<file path="src/rtl/rst_seq_pkg.sv">
// Shared types and constants for the staged power-up / reset sequencer.
package rst_seq_pkg;

  typedef enum logic [2:0] {
    ST_IDLE  = 3'd0,
    ST_PWRUP = 3'd1,
    ST_REL   = 3'd2,
    ST_RUN   = 3'd3,
    ST_SOFT  = 3'd4
  } state_e;

  localparam int                LOSS_W   = 8;
  localparam logic [LOSS_W-1:0] LOSS_SAT = 8'd255;
  localparam int unsigned       CNT_CLR  = 0;

endpackage

</file>
<file path="src/rtl/lock_sync_filt.sv">
// Synchronises the asynchronous PLL LOCKED input and filters it so that only
// LOCK_FILT consecutive high samples declare lock; any low sample drops it.
module lock_sync_filt
  import rst_seq_pkg::*;
#(
  parameter int LOCK_FILT = 16
) (
  input  logic CLK,
  input  logic RST,
  input  logic LOCKED,
  output logic lock_ok,
  output logic lock_fall
);

  localparam int              FILT_W   = $clog2(LOCK_FILT + 1);
  localparam logic [FILT_W-1:0] FILT_MAX = FILT_W'(LOCK_FILT);
  localparam logic [FILT_W-1:0] FILT_SET = FILT_W'(LOCK_FILT - 1);

  logic              meta_q, meta_d;
  logic              lk_s_q, lk_s_d;
  logic [FILT_W-1:0] filt_q, filt_d;
  logic              lock_ok_q, lock_ok_d;
  logic              lock_fall_q, lock_fall_d;

  always_comb begin
    meta_d      = LOCKED;
    lk_s_d      = meta_q;
    filt_d      = '0;
    lock_ok_d   = 1'b0;
    lock_fall_d = lock_ok_q & ~lk_s_q;
    if (lk_s_q) begin
      filt_d    = (filt_q == FILT_MAX) ? filt_q : filt_q + FILT_W'(1);
      lock_ok_d = lock_ok_q | (filt_q == FILT_SET);
    end
  end

  always_ff @(posedge CLK or posedge RST) begin
    if (RST) begin
      meta_q      <= 1'b0;
      lk_s_q      <= 1'b0;
      filt_q      <= '0;
      lock_ok_q   <= 1'b0;
      lock_fall_q <= 1'b0;
    end else begin
      meta_q      <= meta_d;
      lk_s_q      <= lk_s_d;
      filt_q      <= filt_d;
      lock_ok_q   <= lock_ok_d;
      lock_fall_q <= lock_fall_d;
    end
  end

  assign lock_ok   = lock_ok_q;
  assign lock_fall = lock_fall_q;

endmodule

</file>
<file path="src/rtl/rst_sequencer.sv">
// Power-up and reset sequencer: waits for filtered PLL lock, holds a power-up
// delay, then releases N_CH reset domains in order with a gap between each.
module rst_sequencer
  import rst_seq_pkg::*;
#(
  parameter int N_CH      = 4,
  parameter int CNT_W     = 32,
  parameter int PWRUP_DLY = 100_000_000,
  parameter int STAGE_DLY = 1024,
  parameter int LOCK_FILT = 16,
  parameter int SOFT_HOLD = 256
) (
  input  logic              CLK,
  input  logic              RST,
  input  logic              LOCKED,
  input  logic              SOFT_REQ,
  output logic [N_CH-1:0]   RST_OUT,
  output logic              READY,
  output logic [LOSS_W-1:0] LOSS_CNT,
  output logic [2:0]        STATE
);

  localparam int             K_W        = (N_CH > 1) ? $clog2(N_CH) : 1;
  localparam int             LAST_K     = (N_CH > 1) ? N_CH - 2 : 0;
  localparam logic [K_W-1:0] K_LAST     = K_W'(LAST_K);
  localparam logic [CNT_W-1:0] CNT_ZERO   = CNT_W'(CNT_CLR);
  localparam logic [CNT_W-1:0] PWRUP_LAST = CNT_W'(PWRUP_DLY - 1);
  localparam logic [CNT_W-1:0] STAGE_LAST = CNT_W'(STAGE_DLY - 1);
  localparam logic [CNT_W-1:0] SOFT_LAST  = CNT_W'(SOFT_HOLD - 1);

  state_e              state_q, state_d;
  logic [CNT_W-1:0]    cnt_q, cnt_d;
  logic [K_W-1:0]      k_q, k_d;
  logic [N_CH-1:0]     rst_out_q, rst_out_d;
  logic                ready_q, ready_d;
  logic [LOSS_W-1:0]   loss_q, loss_d;
  logic                soft_q, soft_d;
  logic                soft_prev_q, soft_prev_d;
  logic                lock_ok, lock_fall;
  logic                soft_rise, start_rel, enter_soft;

  lock_sync_filt #(.LOCK_FILT(LOCK_FILT)) u_lock (
    .CLK      (CLK),
    .RST      (RST),
    .LOCKED   (LOCKED),
    .lock_ok  (lock_ok),
    .lock_fall(lock_fall)
  );

  assign soft_rise = soft_q & ~soft_prev_q;

  always_comb begin
    state_d     = state_q;
    cnt_d       = cnt_q;
    k_d         = k_q;
    rst_out_d   = rst_out_q;
    ready_d     = ready_q;
    loss_d      = loss_q;
    soft_d      = SOFT_REQ;
    soft_prev_d = soft_q;
    start_rel   = 1'b0;
    enter_soft  = 1'b0;

    // Lock loss outranks every other event, including a soft request.
    if (lock_fall && (state_q != ST_IDLE)) begin
      state_d   = ST_IDLE;
      cnt_d     = CNT_ZERO;
      k_d       = '0;
      rst_out_d = '1;
      ready_d   = 1'b0;
      loss_d    = (loss_q == LOSS_SAT) ? loss_q : loss_q + LOSS_W'(1);
    end else begin
      unique case (state_q)
        ST_IDLE: begin
          rst_out_d = '1;
          ready_d   = 1'b0;
          cnt_d     = CNT_ZERO;
          k_d       = '0;
          if (lock_ok) state_d = ST_PWRUP;
        end
        ST_PWRUP: begin
          if (cnt_q == PWRUP_LAST) start_rel = 1'b1;
          else                     cnt_d     = cnt_q + CNT_W'(1);
        end
        ST_REL: begin
          if (soft_rise) begin
            enter_soft = 1'b1;
          end else if (cnt_q == STAGE_LAST) begin
            cnt_d     = CNT_ZERO;
            rst_out_d = rst_out_q << 1;
            k_d       = k_q + K_W'(1);
            if (k_q == K_LAST) begin
              state_d = ST_RUN;
              ready_d = 1'b1;
            end
          end else begin
            cnt_d = cnt_q + CNT_W'(1);
          end
        end
        ST_RUN: begin
          if (soft_rise) begin
            enter_soft = 1'b1;
          end else begin
            rst_out_d = '0;
            ready_d   = 1'b1;
          end
        end
        ST_SOFT: begin
          if (cnt_q == SOFT_LAST) start_rel = 1'b1;
          else                    cnt_d     = cnt_q + CNT_W'(1);
        end
        default: state_d = ST_IDLE;
      endcase

      // Shifting the thermometer releases the next channel without ever
      // re-asserting an already released one.
      if (start_rel) begin
        state_d   = (N_CH == 1) ? ST_RUN : ST_REL;
        cnt_d     = CNT_ZERO;
        k_d       = '0;
        rst_out_d = rst_out_q << 1;
        ready_d   = (N_CH == 1);
      end

      if (enter_soft) begin
        state_d   = ST_SOFT;
        cnt_d     = CNT_ZERO;
        k_d       = '0;
        rst_out_d = '1;
        ready_d   = 1'b0;
      end
    end
  end

  always_ff @(posedge CLK or posedge RST) begin
    if (RST) begin
      state_q     <= ST_IDLE;
      cnt_q       <= CNT_ZERO;
      k_q         <= '0;
      rst_out_q   <= '1;
      ready_q     <= 1'b0;
      loss_q      <= '0;
      soft_q      <= 1'b0;
      soft_prev_q <= 1'b0;
    end else begin
      state_q     <= state_d;
      cnt_q       <= cnt_d;
      k_q         <= k_d;
      rst_out_q   <= rst_out_d;
      ready_q     <= ready_d;
      loss_q      <= loss_d;
      soft_q      <= soft_d;
      soft_prev_q <= soft_prev_d;
    end
  end

  assign RST_OUT  = rst_out_q;
  assign READY    = ready_q;
  assign LOSS_CNT = loss_q;
  assign STATE    = state_q;

endmodule

</file>
<file path="config.mk">
export PLATFORM = ihp-sg13g2
export DESIGN_NAME = rst_sequencer
export DESIGN_NICKNAME = d
export VERILOG_FILES = /design/src/rtl/rst_seq_pkg.sv /design/src/rtl/lock_sync_filt.sv /design/src/rtl/rst_sequencer.sv
export SDC_FILE = /design/constraint.sdc
export NUM_CORES = 1
export LEC_CHECK = 0
export ABC_AREA = 1
export BUFFER_PORTS_ARGS = -buffer_cell sg13g2_buf_2
export CORE_MARGIN = 25
export CORE_UTILIZATION = 25
export DETAILED_ROUTE_END_ITERATION = 10
export GPL_TIMING_DRIVEN = 0
export PLACE_DENSITY = 0.46
export SLEW_MARGIN = 20
export SYNTH_ARGS = -nofsm -noshare
export SYNTH_HDL_FRONTEND = slang
export SYNTH_HIERARCHICAL = 1
export SYNTH_SLANG_ARGS = --single-unit
</file>
<file path="constraint.sdc">
create_clock -name CLK -period 2.4 [get_ports CLK]
set_input_delay 0.48 -clock CLK [delete_from_list [all_inputs] [get_ports CLK]]
set_output_delay 0.48 -clock CLK [all_outputs]
set_load 0.01 [all_outputs]
</file>
==> results.sh, run 1 <==
export IMPL_internal_power_mw=2.58
export IMPL_fill_cells=1477
export IMPL_maxClockFrequency_mhz=485
export IMPL_min_period_over_period_pct=85.8
export IMPL_floorplan_die_area_um2=40300
export IMPL_worst_slew_pin_slew_ns=0.248
export IMPL_dp_slack_ns=0.233
export IMPL_classification_of_the_worst_slack_hold_path="reg -> reg"
export IMPL_clock_tree_buffer_depth=2
export IMPL_antennaDiodeCount=0
export IMPL_die_width_um=201
export IMPL_crit_path_max_fanout=8
export IMPL_placed_cells_incl_taps=417
export IMPL_postRouteAntennaNets=0
export IMPL_avgViaCountPerCell=5.89
export IMPL_comb_power_share_pct=12.7
export IMPL_worst_setup_path_start_kind="flip-flop"
export IMPL_grt_usage_pct=3.78
export IMPL_rrSetupSlack_ns=0.34
export IMPL_rsz0062_at_grt="false"
export IMPL_wl_mm=10.3
export IMPL_first_global_vias=2717
export IMPL_htreeDepth=4
export IMPL_initial_core_util_pct=25.7
export IMPL_overflow=0
export IMPL_metal2Wirelength_mm=5.35
export IMPL_timing_final_ws_setup_ns=0.340
export IMPL_clk_insertion_delay_late_ns=0.29
export IMPL_holdBufCountCts=0
export IMPL_finalHoldViolCount=0
export IMPL_vdd_drop_max_mv=3.57
export IMPL_grt_start_max_net_pins=17
export IMPL_postSynth_topFlopCell="dfrbpq_1"
export IMPL_synth_seq_cells=61
export IMPL_timing_final_setup_violations=0
export IMPL_fanout_violations=1
export IMPL_crit_path_top_delay_cell="dfrbpq_1"
export IMPL_core_region_area_um2=22100
export IMPL_avgSynthCellArea_um2=14.8
export IMPL_wire_length_of_the_first_global_routing_pass_mm=16.8
export IMPL_timing_setup_tns_ns=0
export IMPL_net_switching_power_uw=674
export IMPL_p_clk_share_pct=42.2
export IMPL_syn2layout_area_growth_pct=18.5
export IMPL_detail_route_first_pass_iterations=4
export IMPL_num_rows=39
export IMPL_power_density_nw_per_um2=484
export IMPL_dp_hpwl_mm=7.93
export IMPL_run_status="finished, violations left"
export IMPL_worst_clock_skew_ns=0.00649
export IMPL_min_period_ns=2.06
export IMPL_worstSetupPathType="reg -> reg"
export IMPL_cts_inserted_buffers=17
export IMPL_routedWlPerCell_um=23.5
export IMPL_floorplan_tapcells=0
export IMPL_finalMaxSlewViolations=0
export IMPL_port_buffers=19
export IMPL_worstPathCellList="nand3_1 -> nor2_2 -> nand2_1 -> nor2_1 -> nand2_2 -> nand4_1 -> buf_2 -> buf_8 -> buf_2 -> buf_8 -> buf_1 -> a21oi_1 -> nor3_1"
export IMPL_post_syn_nets=387
export IMPL_layout_drive_gt1_share_pct=13.0
export IMPL_cellLeakagePower_nw=993
export IMPL_instances_no_fill=437
export IMPL_design_portCount=20
export IMPL_setup_fix_bufs_post_cts=0
export IMPL_cts_sinks=61
export IMPL_final_weighted_congestion_of_routability_driven_global_placement=0.471
export IMPL_failing_checks="max-fanout violations"
export IMPL_metal4WireLength_um=161
export IMPL_worst_setup_hold_path_clk_slew_ns=0.03
export IMPL_timing_slew_headroom_pct=90.1
export IMPL_vias=2573
export IMPL_slowest_delay_ns=0.21
export IMPL_dr_first_iter_drc_count=136
export IMPL_tritoncts="built"
export IMPL_post_synth_instance_area_um2=5670
export IMPL_sw_frac_of_total_pct=20.7
export IMPL_synth_cells=383
export IMPL_drcViolationCount=0
export IMPL_ys_seq_area_share_pct=52.7
export IMPL_cp_data_arrival_time_ns=2.22
export IMPL_final_net_count=440
export IMPL_clockRootBuffer="buf_8"
export IMPL_post_cts_resize_count=0
export IMPL_end_kind="flip-flop"
export IMPL_floorplan_die_height_um=201
export IMPL_critPathRequiredTime_ns=2.56
export IMPL_yosys_warnings=4
export IMPL_synthDistinctLibCells=26
export IMPL_seqPwrFrac_pct=45.0
export IMPL_wl_metal3_mm=4.75
export IMPL_antenna_violations_before_repair=0
export IMPL_max_cap_violations=0
[worst paths after layout]
kind / start / end / cells after the start
setup / recovery: cnt_q[0] / cnt_q[4] / 13
hold / removal: u_lock/lk_s_d / u_lock/lk_s_q / 0
setup reg to reg: cnt_q[0] / cnt_q[4] / 13
hold reg to reg: u_lock/lk_s_d / u_lock/lk_s_q / 0
max in group asynchronous: RST / LOSS_CNT[1] / 5
min in group asynchronous: RST / u_lock/lock_ok / 2
[logic make-up after synthesis]
| family | Yosys count | synth area share [%] |
|---|---|---|
| compound gates | 55 | 8.95 |
| flops | 61 | 52.7 |
| buf+inv | 67 | 7.20 |
| simple gates | 191 | 28.9 |
| xor+xnor | 9 | 2.30 |
[flip-flops by register name (all words and copies together) (netlist names), 2 cells and up]
name and count:
cnt_q 32, LOSS_CNT 8, u_lock/filt_q 5, RST_OUT 4, STATE 3, k_q 2
[cell usage in the layout, fill, tap and decap left out, drive strengths merged]
cell type  synthesis  final
a21o               1      1
a21oi             35     35
and2               3      3
and3               2      2
buf                4     55
dfrbpq            61     61
inv               63     66
nand2             68     68
nand2b             4      4
nand3             25     25
nand3b             2      2
nand4             12     12
nor2              41     41
nor2b             11     11
nor3              20     20
nor4               2      2
o21ai             19     19
or2                1      1
xnor2              7      7
xor2               2      2
[per-layer routing]
metal   share of wire (%)  global-route usage, %
Metal2                 52                   8.89
Metal3                 46                   6.46
Metal4                1.6                      0
Metal5                  0                      0
[cells in the mapped netlist, types with 3 or more instances]
library cell,instances,area [um^2]
xnor2_1,7,102
and2_1,3,27.2
nand2b_1,4,36.3
nor2_2,5,54.4
a21oi_1,34,308
o21ai_1,19,172
nor2_1,36,261
nor3_1,17,154
dfrbpq_1,61,2990
nand2_2,5,54.4
nand4_1,12,131
nor3_2,3,49.0
nand3_1,25,227
inv_1,63,343
nor2b_1,10,90.7
nand2_1,63,457
[cell type report]
class / instances / area [um^2] / area share, %
clock buffers: 17 / 749 / 11.1
flip-flops and latches: 61 / 2990 / 44.5
plain buffers: 4 / 65.3 / 0.972
repair buffers: 34 / 283 / 4.21
multi-input cells: 255 / 2280 / 33.9
clock inverters: 3 / 16.3 / 0.243
inverters: 63 / 343 / 5.10
[worst max-delay path, delay by kind of cell (launching register included)]
kind | cells | cell delay [ns]
simple gates | 7 | 0.94
flops | 1 | 0.21
buf+inv | 5 | 0.67
compound gates | 1 | 0.11
[metrics by stage]
step	power [mW]	hold WS (ns)	area, um^2	utilization [%]
4_1_cts	3.30	0.197	6720	30.4
2_1_floorplan	1.75	0.184	5670	-
3_5_place_dp	1.90	0.189	5950	27.0
6_report	3.25	0.195	6720	30.4
3_3_place_gp	1.88	0.187	5850	26.5
5_1_grt	3.40	0.200	6720	30.4
[power groups by stage]
stage                     Sequential (mW)  Clock (mW)  Combinational [mW]
after floorplan                      1.48           0               0.274
final                                1.47        1.37               0.414
after global placement               1.48           0               0.402
after CTS                            1.47        1.40               0.426
after detailed placement             1.48           0               0.425
after global routing                 1.47        1.45               0.475
(Power assumes the default switching activity.)
==> run 2: changes to the inputs <==
==> constraint.sdc (replaced) <==
create_clock -name CLK -period 2.4 [get_ports CLK]
set_input_delay 0.24 -clock CLK [delete_from_list [all_inputs] [get_ports CLK]]
set_output_delay 0.24 -clock CLK [all_outputs]
set_load 0.01 [all_outputs]
==> results.sh, run 2 (synthesized netlist as in run 1, its figures left out) <==
export IMPL_cellLeakagePower_nw=992
export IMPL_vdd_drop_max_mv=3.56
export IMPL_critPathRequiredTime_ns=2.56
export IMPL_crit_path_max_fanout=8
export IMPL_instances_no_fill=439
export IMPL_routedWlPerCell_um=23.4
export IMPL_worst_slew_pin_slew_ns=0.248
export IMPL_clock_tree_buffer_depth=2
export IMPL_final_weighted_congestion_of_routability_driven_global_placement=0.471
export IMPL_overflow=0
export IMPL_antennaDiodeCount=0
export IMPL_power_density_nw_per_um2=482
export IMPL_top_register="cnt_q"
export IMPL_placed_cells_incl_taps=417
export IMPL_maxClockFrequency_mhz=486
export IMPL_worstSetupPathType="reg -> reg"
export IMPL_vias=2586
export IMPL_dp_slack_ns=0.233
export IMPL_fanout_violations=1
export IMPL_cts_sinks=61
export IMPL_first_global_vias=2717
export IMPL_timing_slew_headroom_pct=90.1
export IMPL_net_switching_power_uw=675
export IMPL_postRouteAntennaNets=0
export IMPL_port_buffers=19
export IMPL_run_status="finished, violations left"
export IMPL_drcViolationCount=0
export IMPL_dp_hpwl_mm=7.93
export IMPL_wire_length_of_the_first_global_routing_pass_mm=16.8
export IMPL_finalMaxSlewViolations=0
export IMPL_initial_core_util_pct=25.7
export IMPL_avgViaCountPerCell=5.89
export IMPL_largest_register_ff_count=32
export IMPL_cp_data_arrival_time_ns=2.21
export IMPL_final_common_cell="inv_1"
export IMPL_min_period_ns=2.06
export IMPL_min_period_over_period_pct=85.7
export IMPL_wl_mm=10.3
export IMPL_timing_final_ws_setup_ns=0.343
export IMPL_layout_common_cells="66 x inv_1, 63 x nand2_1, 61 x dfrbpq_1"
export IMPL_worst_setup_path_start_kind="flip-flop"
export IMPL_syn2layout_area_growth_pct=19.1
export IMPL_max_cap_violations=0
export IMPL_classification_of_the_worst_slack_hold_path="in -> async"
export IMPL_end_kind="flip-flop"
export IMPL_finalPower_mw=3.26
export IMPL_dr_first_iter_drc_count=142
export IMPL_internal_power_mw=2.58
export IMPL_sw_frac_of_total_pct=20.7
export IMPL_htreeDepth=4
export IMPL_comb_power_share_pct=12.8
export IMPL_layout_drive_gt1_share_pct=13.0
export IMPL_clk_insertion_delay_late_ns=0.29
export IMPL_tritoncts="built"
export IMPL_floorplan_die_height_um=201
export IMPL_cts_inserted_buffers=17
export IMPL_detail_route_first_pass_iterations=4
export IMPL_grt_usage_pct=3.78
export IMPL_core_region_area_um2=22100
export IMPL_num_rows=39
export IMPL_rsz0062_at_grt="false"
export IMPL_final_net_count=442
export IMPL_antenna_violations_before_repair=0
export IMPL_floorplan_die_area_um2=40300
export IMPL_design_portCount=20
export IMPL_fill_cells=1474
export IMPL_seqPwrFrac_pct=45.0
export IMPL_grt_start_max_net_pins=17
export IMPL_clockRootBuffer="buf_8"
export IMPL_die_width_um=201
export IMPL_timing_setup_tns_ns=0
export IMPL_floorplan_tapcells=0
export IMPL_worst_clock_skew_ns=0.00657
export IMPL_finalHoldViolCount=0
export IMPL_worst_setup_hold_path_clk_slew_ns=0.03
export IMPL_failing_checks="max-fanout violations"
export IMPL_timing_final_setup_violations=0
export IMPL_p_clk_share_pct=42.2
[run 2: changes by cell type in the layout (fill, tap and decap cells not counted)]
cell           previous run  this run
dlygate4sd3_1             0         2
[run 2: area by class of cell]
class                   count  area [um^2]  share of cell area (%)
repair buffers             36          316                    4.67
inverters                  63          343                    5.08
plain buffers               4         65.3                   0.967
clock buffers              17          749                    11.1
multi-input cells         255         2280                    33.7
flip-flops and latches     61         2990                    44.2
clock inverters             3         16.3                   0.242
[run 2: power groups by stage]
stage / Sequential [mW] / Clock, mW / Combinational (mW)
4_1_cts: 1.47 / 1.40 / 0.426
2_1_floorplan: 1.48 / 0 / 0.274
3_5_place_dp: 1.48 / 0 / 0.425
3_3_place_gp: 1.48 / 0 / 0.402
5_1_grt: 1.47 / 1.45 / 0.477
6_report: 1.47 / 1.37 / 0.417
[run 2: path summary, 6_finish.rpt]
check	start	endpoint	slack [ns]	cells past startpoint
max	cnt_q[0]	cnt_q[4]	0.34	13
min	RST	u_lock/lock_ok	0.19	2
max reg2reg	cnt_q[0]	cnt_q[4]	0.34	13
min reg2reg	u_lock/lk_s_d	u_lock/lk_s_q	0.20	0
max in group asynchronous	RST	LOSS_CNT[1]	1.46	5
min in group CLK	u_lock/lk_s_d	u_lock/lk_s_q	0.20	0
[run 2: layer usage]
metal   up-vias  routed length (um)  track usage, %  share of wire [%]
Metal3       26                4770            6.46                 47
Metal2     1161                5370            8.89                 52
Metal1     1399                   -               -                  -
Metal4        0                 115               0                1.1
Metal5        -                   0               0                  0
[run 2: repair_timing]
| item | 4_1_cts | 5_1_grt |
|---|---|---|
| setup buffers | 0 | 0 |
| gates resized for setup | 0 | 1 |
| setup endpoints to repair | 0 | 1 |
| hold buffers | 0 | 2 |
| hold endpoints to repair | 0 | 2 |
[run 2: metrics by stage]
stage	utilization (%)	instance area, um^2	hold WS, ns
6_report	30.6	6760	0.187
5_1_grt	30.6	6760	0.162
4_1_cts	30.4	6720	0.00854
3_5_place_dp	27.0	5950	0.189
3_3_place_gp	26.5	5850	0.187
2_1_floorplan	-	5670	0.184
[run 2: critical path: stages, from the launching register on]
cell	delay [ns]
dfrbpq_1	0.21
nand3_1	0.14
nor2_2	0.16
nand2_1	0.16
nor2_1	0.15
nand2_2	0.16
nand4_1	0.07
buf_2	0.14
buf_8	0.10
buf_2	0.14
buf_8	0.11
buf_1	0.19
a21oi_1	0.11
nor3_1	0.09
==> run 3: changes to the inputs <==
--- a/config.mk
+++ b/config.mk
@@ -5,7 +5,6 @@
 export SDC_FILE = /design/constraint.sdc
 export NUM_CORES = 1
 export LEC_CHECK = 0
-export ABC_AREA = 1
 export BUFFER_PORTS_ARGS = -buffer_cell sg13g2_buf_2
 export CORE_MARGIN = 25
 export CORE_UTILIZATION = 25
==> results.sh, run 3 <==
export IMPL_dp_slack_ns=0.605
export IMPL_cts_sinks=61
export IMPL_sw_frac_of_total_pct=14.2
export IMPL_synthMuxAreaShare_pct=4.56
export IMPL_floorplan_tapcells=0
export IMPL_grt_start_max_net_pins=17
export IMPL_worst_setup_hold_path_clk_slew_ns=0.03
export IMPL_first_global_vias=2838
export IMPL_clk_insertion_delay_late_ns=0.30
export IMPL_synth_xor_xnor_area_share_pct=3.65
export IMPL_finalPower_mw=2.79
export IMPL_synth_compound_area_share_pct=11.5
export IMPL_tritoncts="built"
export IMPL_overflow=0
export IMPL_worstReg2RegStart="STATE[2]"
export IMPL_synthDominantCellAreaShare_pct=50.1
export IMPL_antenna_violations_before_repair=0
export IMPL_synth_cells=356
export IMPL_rsz0062_at_grt="false"
export IMPL_postRouteAntennaNets=0
export IMPL_run_status="finished, violations left"
export IMPL_final_common_cell="dfrbpq_1"
export IMPL_floorplan_die_height_um=204
export IMPL_fanout_violations=1
export IMPL_placed_cells_incl_taps=395
export IMPL_layout_common_cells="61 x dfrbpq_1, 38 x o21ai_1, 32 x inv_1"
export IMPL_top_register="cnt_q"
export IMPL_finalMaxSlewViolations=0
export IMPL_detail_route_first_pass_iterations=4
export IMPL_classification_of_the_worst_slack_hold_path="in -> async"
export IMPL_yosys_warnings=4
export IMPL_detailed_place_area_um2=6280
export IMPL_syn2layout_area_growth_pct=18.7
export IMPL_comb_power_share_pct=1.0
export IMPL_vias=2713
export IMPL_synthDistinctLibCells=35
export IMPL_register_cell_area_after_layout_um2=2990
export IMPL_routedWlPerCell_um=26.7
export IMPL_worstPathCellList="buf_2 -> buf_1 -> inv_1 -> nor3_1 -> a22oi_1 -> o21ai_1 -> or2_1 -> buf_8 -> mux2_1"
export IMPL_synth_top_cells_by_area="dfrbpq_1 50%, o21ai_1 5.8%, mux2_1 4.6%"
export IMPL_min_period_over_period_pct=75.5
export IMPL_net_switching_power_uw=396
export IMPL_main_combinational_cell_family_by_area_after_synthesis="simple AND/OR/NAND/NOR gates"
export IMPL_worstSetupPathType="reg -> reg"
export IMPL_rrSetupSlack_ns=0.59
export IMPL_crit_path_max_fanout=8
export IMPL_instances_no_fill=417
export IMPL_footprint_of_the_multi_input_gates_um2=2670
export IMPL_drcViolationCount=0
export IMPL_htreeDepth=4
export IMPL_yosys_area_top_type="dfrbpq_1"
export IMPL_finalHoldViolCount=0
export IMPL_cts_inserted_buffers=17
export IMPL_clockRootBuffer="buf_8"
export IMPL_worst_clock_skew_ns=0.0120
export IMPL_layout_drive_gt1_share_pct=13.2
export IMPL_power_density_nw_per_um2=394
export IMPL_postSynth_topFlopCell="dfrbpq_1"
export IMPL_dr_first_iter_drc_count=106
export IMPL_p_clk_share_pct=49.2
export IMPL_antennaDiodeCount=0
export IMPL_holdWs_ns=0.159
export IMPL_maxClockFrequency_mhz=552
export IMPL_worst_path_dominant_cell_family="compound AO/OA/AOI/OAI gates"
export IMPL_num_rows=40
export IMPL_dp_hpwl_mm=8.44
export IMPL_post_synth_instance_area_um2=5960
export IMPL_critPathBufInv=4
export IMPL_rr_endpoint="RST_OUT[2]"
export IMPL_timing_final_ws_setup_ns=0.589
export IMPL_worst_r2r_path_depth=9
export IMPL_min_period_ns=1.81
export IMPL_port_buffers=19
export IMPL_internal_power_mw=2.39
export IMPL_final_weighted_congestion_of_routability_driven_global_placement=0.479
export IMPL_post_syn_nets=360
export IMPL_cp_data_arrival_time_ns=1.98
export IMPL_cellLeakagePower_nw=1050
export IMPL_fill_cells=1533
export IMPL_avgViaCountPerCell=6.51
export IMPL_end_kind="flip-flop"
export IMPL_grt_usage_pct=3.85
export IMPL_ys_top_cells_by_count="61 x dfrbpq_1, 38 x o21ai_1, 30 x nor2_1, 29 x inv_1, 22 x a21oi_1"
export IMPL_final_core_utilization_pct=30.5
export IMPL_timing_setup_tns_ns=0
export IMPL_final_net_count=420
export IMPL_clock_tree_buffer_depth=2
export IMPL_largest_register_ff_count=32
export IMPL_worst_slew_pin_slew_ns=0.324
export IMPL_synth_seq_cells=61
export IMPL_postLayoutCellArea_um2=7080
export IMPL_wire_length_of_the_first_global_routing_pass_mm=18.0
export IMPL_synth_most_common_cell="dfrbpq_1"
export IMPL_vdd_drop_max_mv=4.07
export IMPL_timing_slew_headroom_pct=87.1
export IMPL_failing_checks="max-fanout violations"
export IMPL_initial_core_util_pct=25.7
export IMPL_die_width_um=204
export IMPL_timing_final_setup_violations=0
export IMPL_yosys_area_share_simple_pct=25.0
export IMPL_critPathRequiredTime_ns=2.57
export IMPL_crit_path_top_delay_cell="o21ai_1"
export IMPL_design_portCount=20
export IMPL_slowest_delay_ns=0.29
export IMPL_max_cap_violations=0
export IMPL_core_region_area_um2=23200
export IMPL_post_cts_resize_count=0
export IMPL_ys_seq_area_share_pct=50.1
export IMPL_floorplan_die_area_um2=41800
export IMPL_wl_mm=11.1
export IMPL_avgSynthCellArea_um2=16.7
export IMPL_worst_setup_path_start_kind="flip-flop"
export IMPL_seqPwrFrac_pct=49.7
==> run 3: cell types whose count changed in the layout (fill, tap and decap cells not counted), sizes merged, moves of 5 or more <==
cell and change:
and2 +12, a21oi -12, or3 +19, mux2 +15
nor2b -9, o21ai +19, buf +14, nand2 -47
nor4 +8, inv -34, nand3 -13, xor2 +5
nor2 -11
==> run 3: power groups by stage <==
| stage | combinational [mW] | sequential [mW] | clock [mW] |
|---|---|---|---|
| global route | 0.0323 | 1.39 | 1.45 |
| finish | 0.0286 | 1.39 | 1.37 |
| CTS | 0.0276 | 1.39 | 1.40 |
| detailed placement | 0.0273 | 1.40 | 0 |
| floorplan | 0.0158 | 1.40 | 0 |
| global placement | 0.0225 | 1.40 | 0 |
==> run 3: worst max path at each step <==
stage / start / depth (start not counted) / slack, ns / endpoint
after floorplan: cnt_q[25] / 7 / 1.01 / RST_OUT[1]
after global placement: RST / 2 / 0.53 / LOSS_CNT[4]
after detailed placement: cnt_q[25] / 7 / 0.61 / cnt_q[8]
after CTS: cnt_q[25] / 7 / 0.59 / cnt_q[20]
after global routing: STATE[2] / 10 / 0.41 / cnt_q[20]
final: STATE[2] / 9 / 0.59 / RST_OUT[2]
==> run 3: what timing repair did <==
item	in CTS	in global routing
setup buffers	0	0
setup endpoints to repair	0	0
hold endpoints to repair	0	2
hold buffers	0	2
==> run 3: final cells by class <==
type	instances	share of cell area (%)
multi-input combinational	253	37.7
inverter	29	2.23
buffer	13	2.08
sequential	61	42.2
clock inverter	3	0.231
timing repair buffer	41	4.95
clock buffer	17	10.6
==> run 3: layer usage <==
| metal | track usage [%] | routed length [um] | vias to the layer above |
|---|---|---|---|
| Metal1 | - | - | 1413 |
| Metal5 | 0 | 0 | - |
| Metal2 | 9.03 | 5710 | 1272 |
| Metal4 | 0 | 123 | 0 |
| Metal3 | 6.62 | 5310 | 28 |
==> run 3: cells by family after synthesis <==
kind of cell,count (synthesis)
buf+inv,42
flops,61
simple gates,152
compound gates,71
mux,15
xor+xnor,15
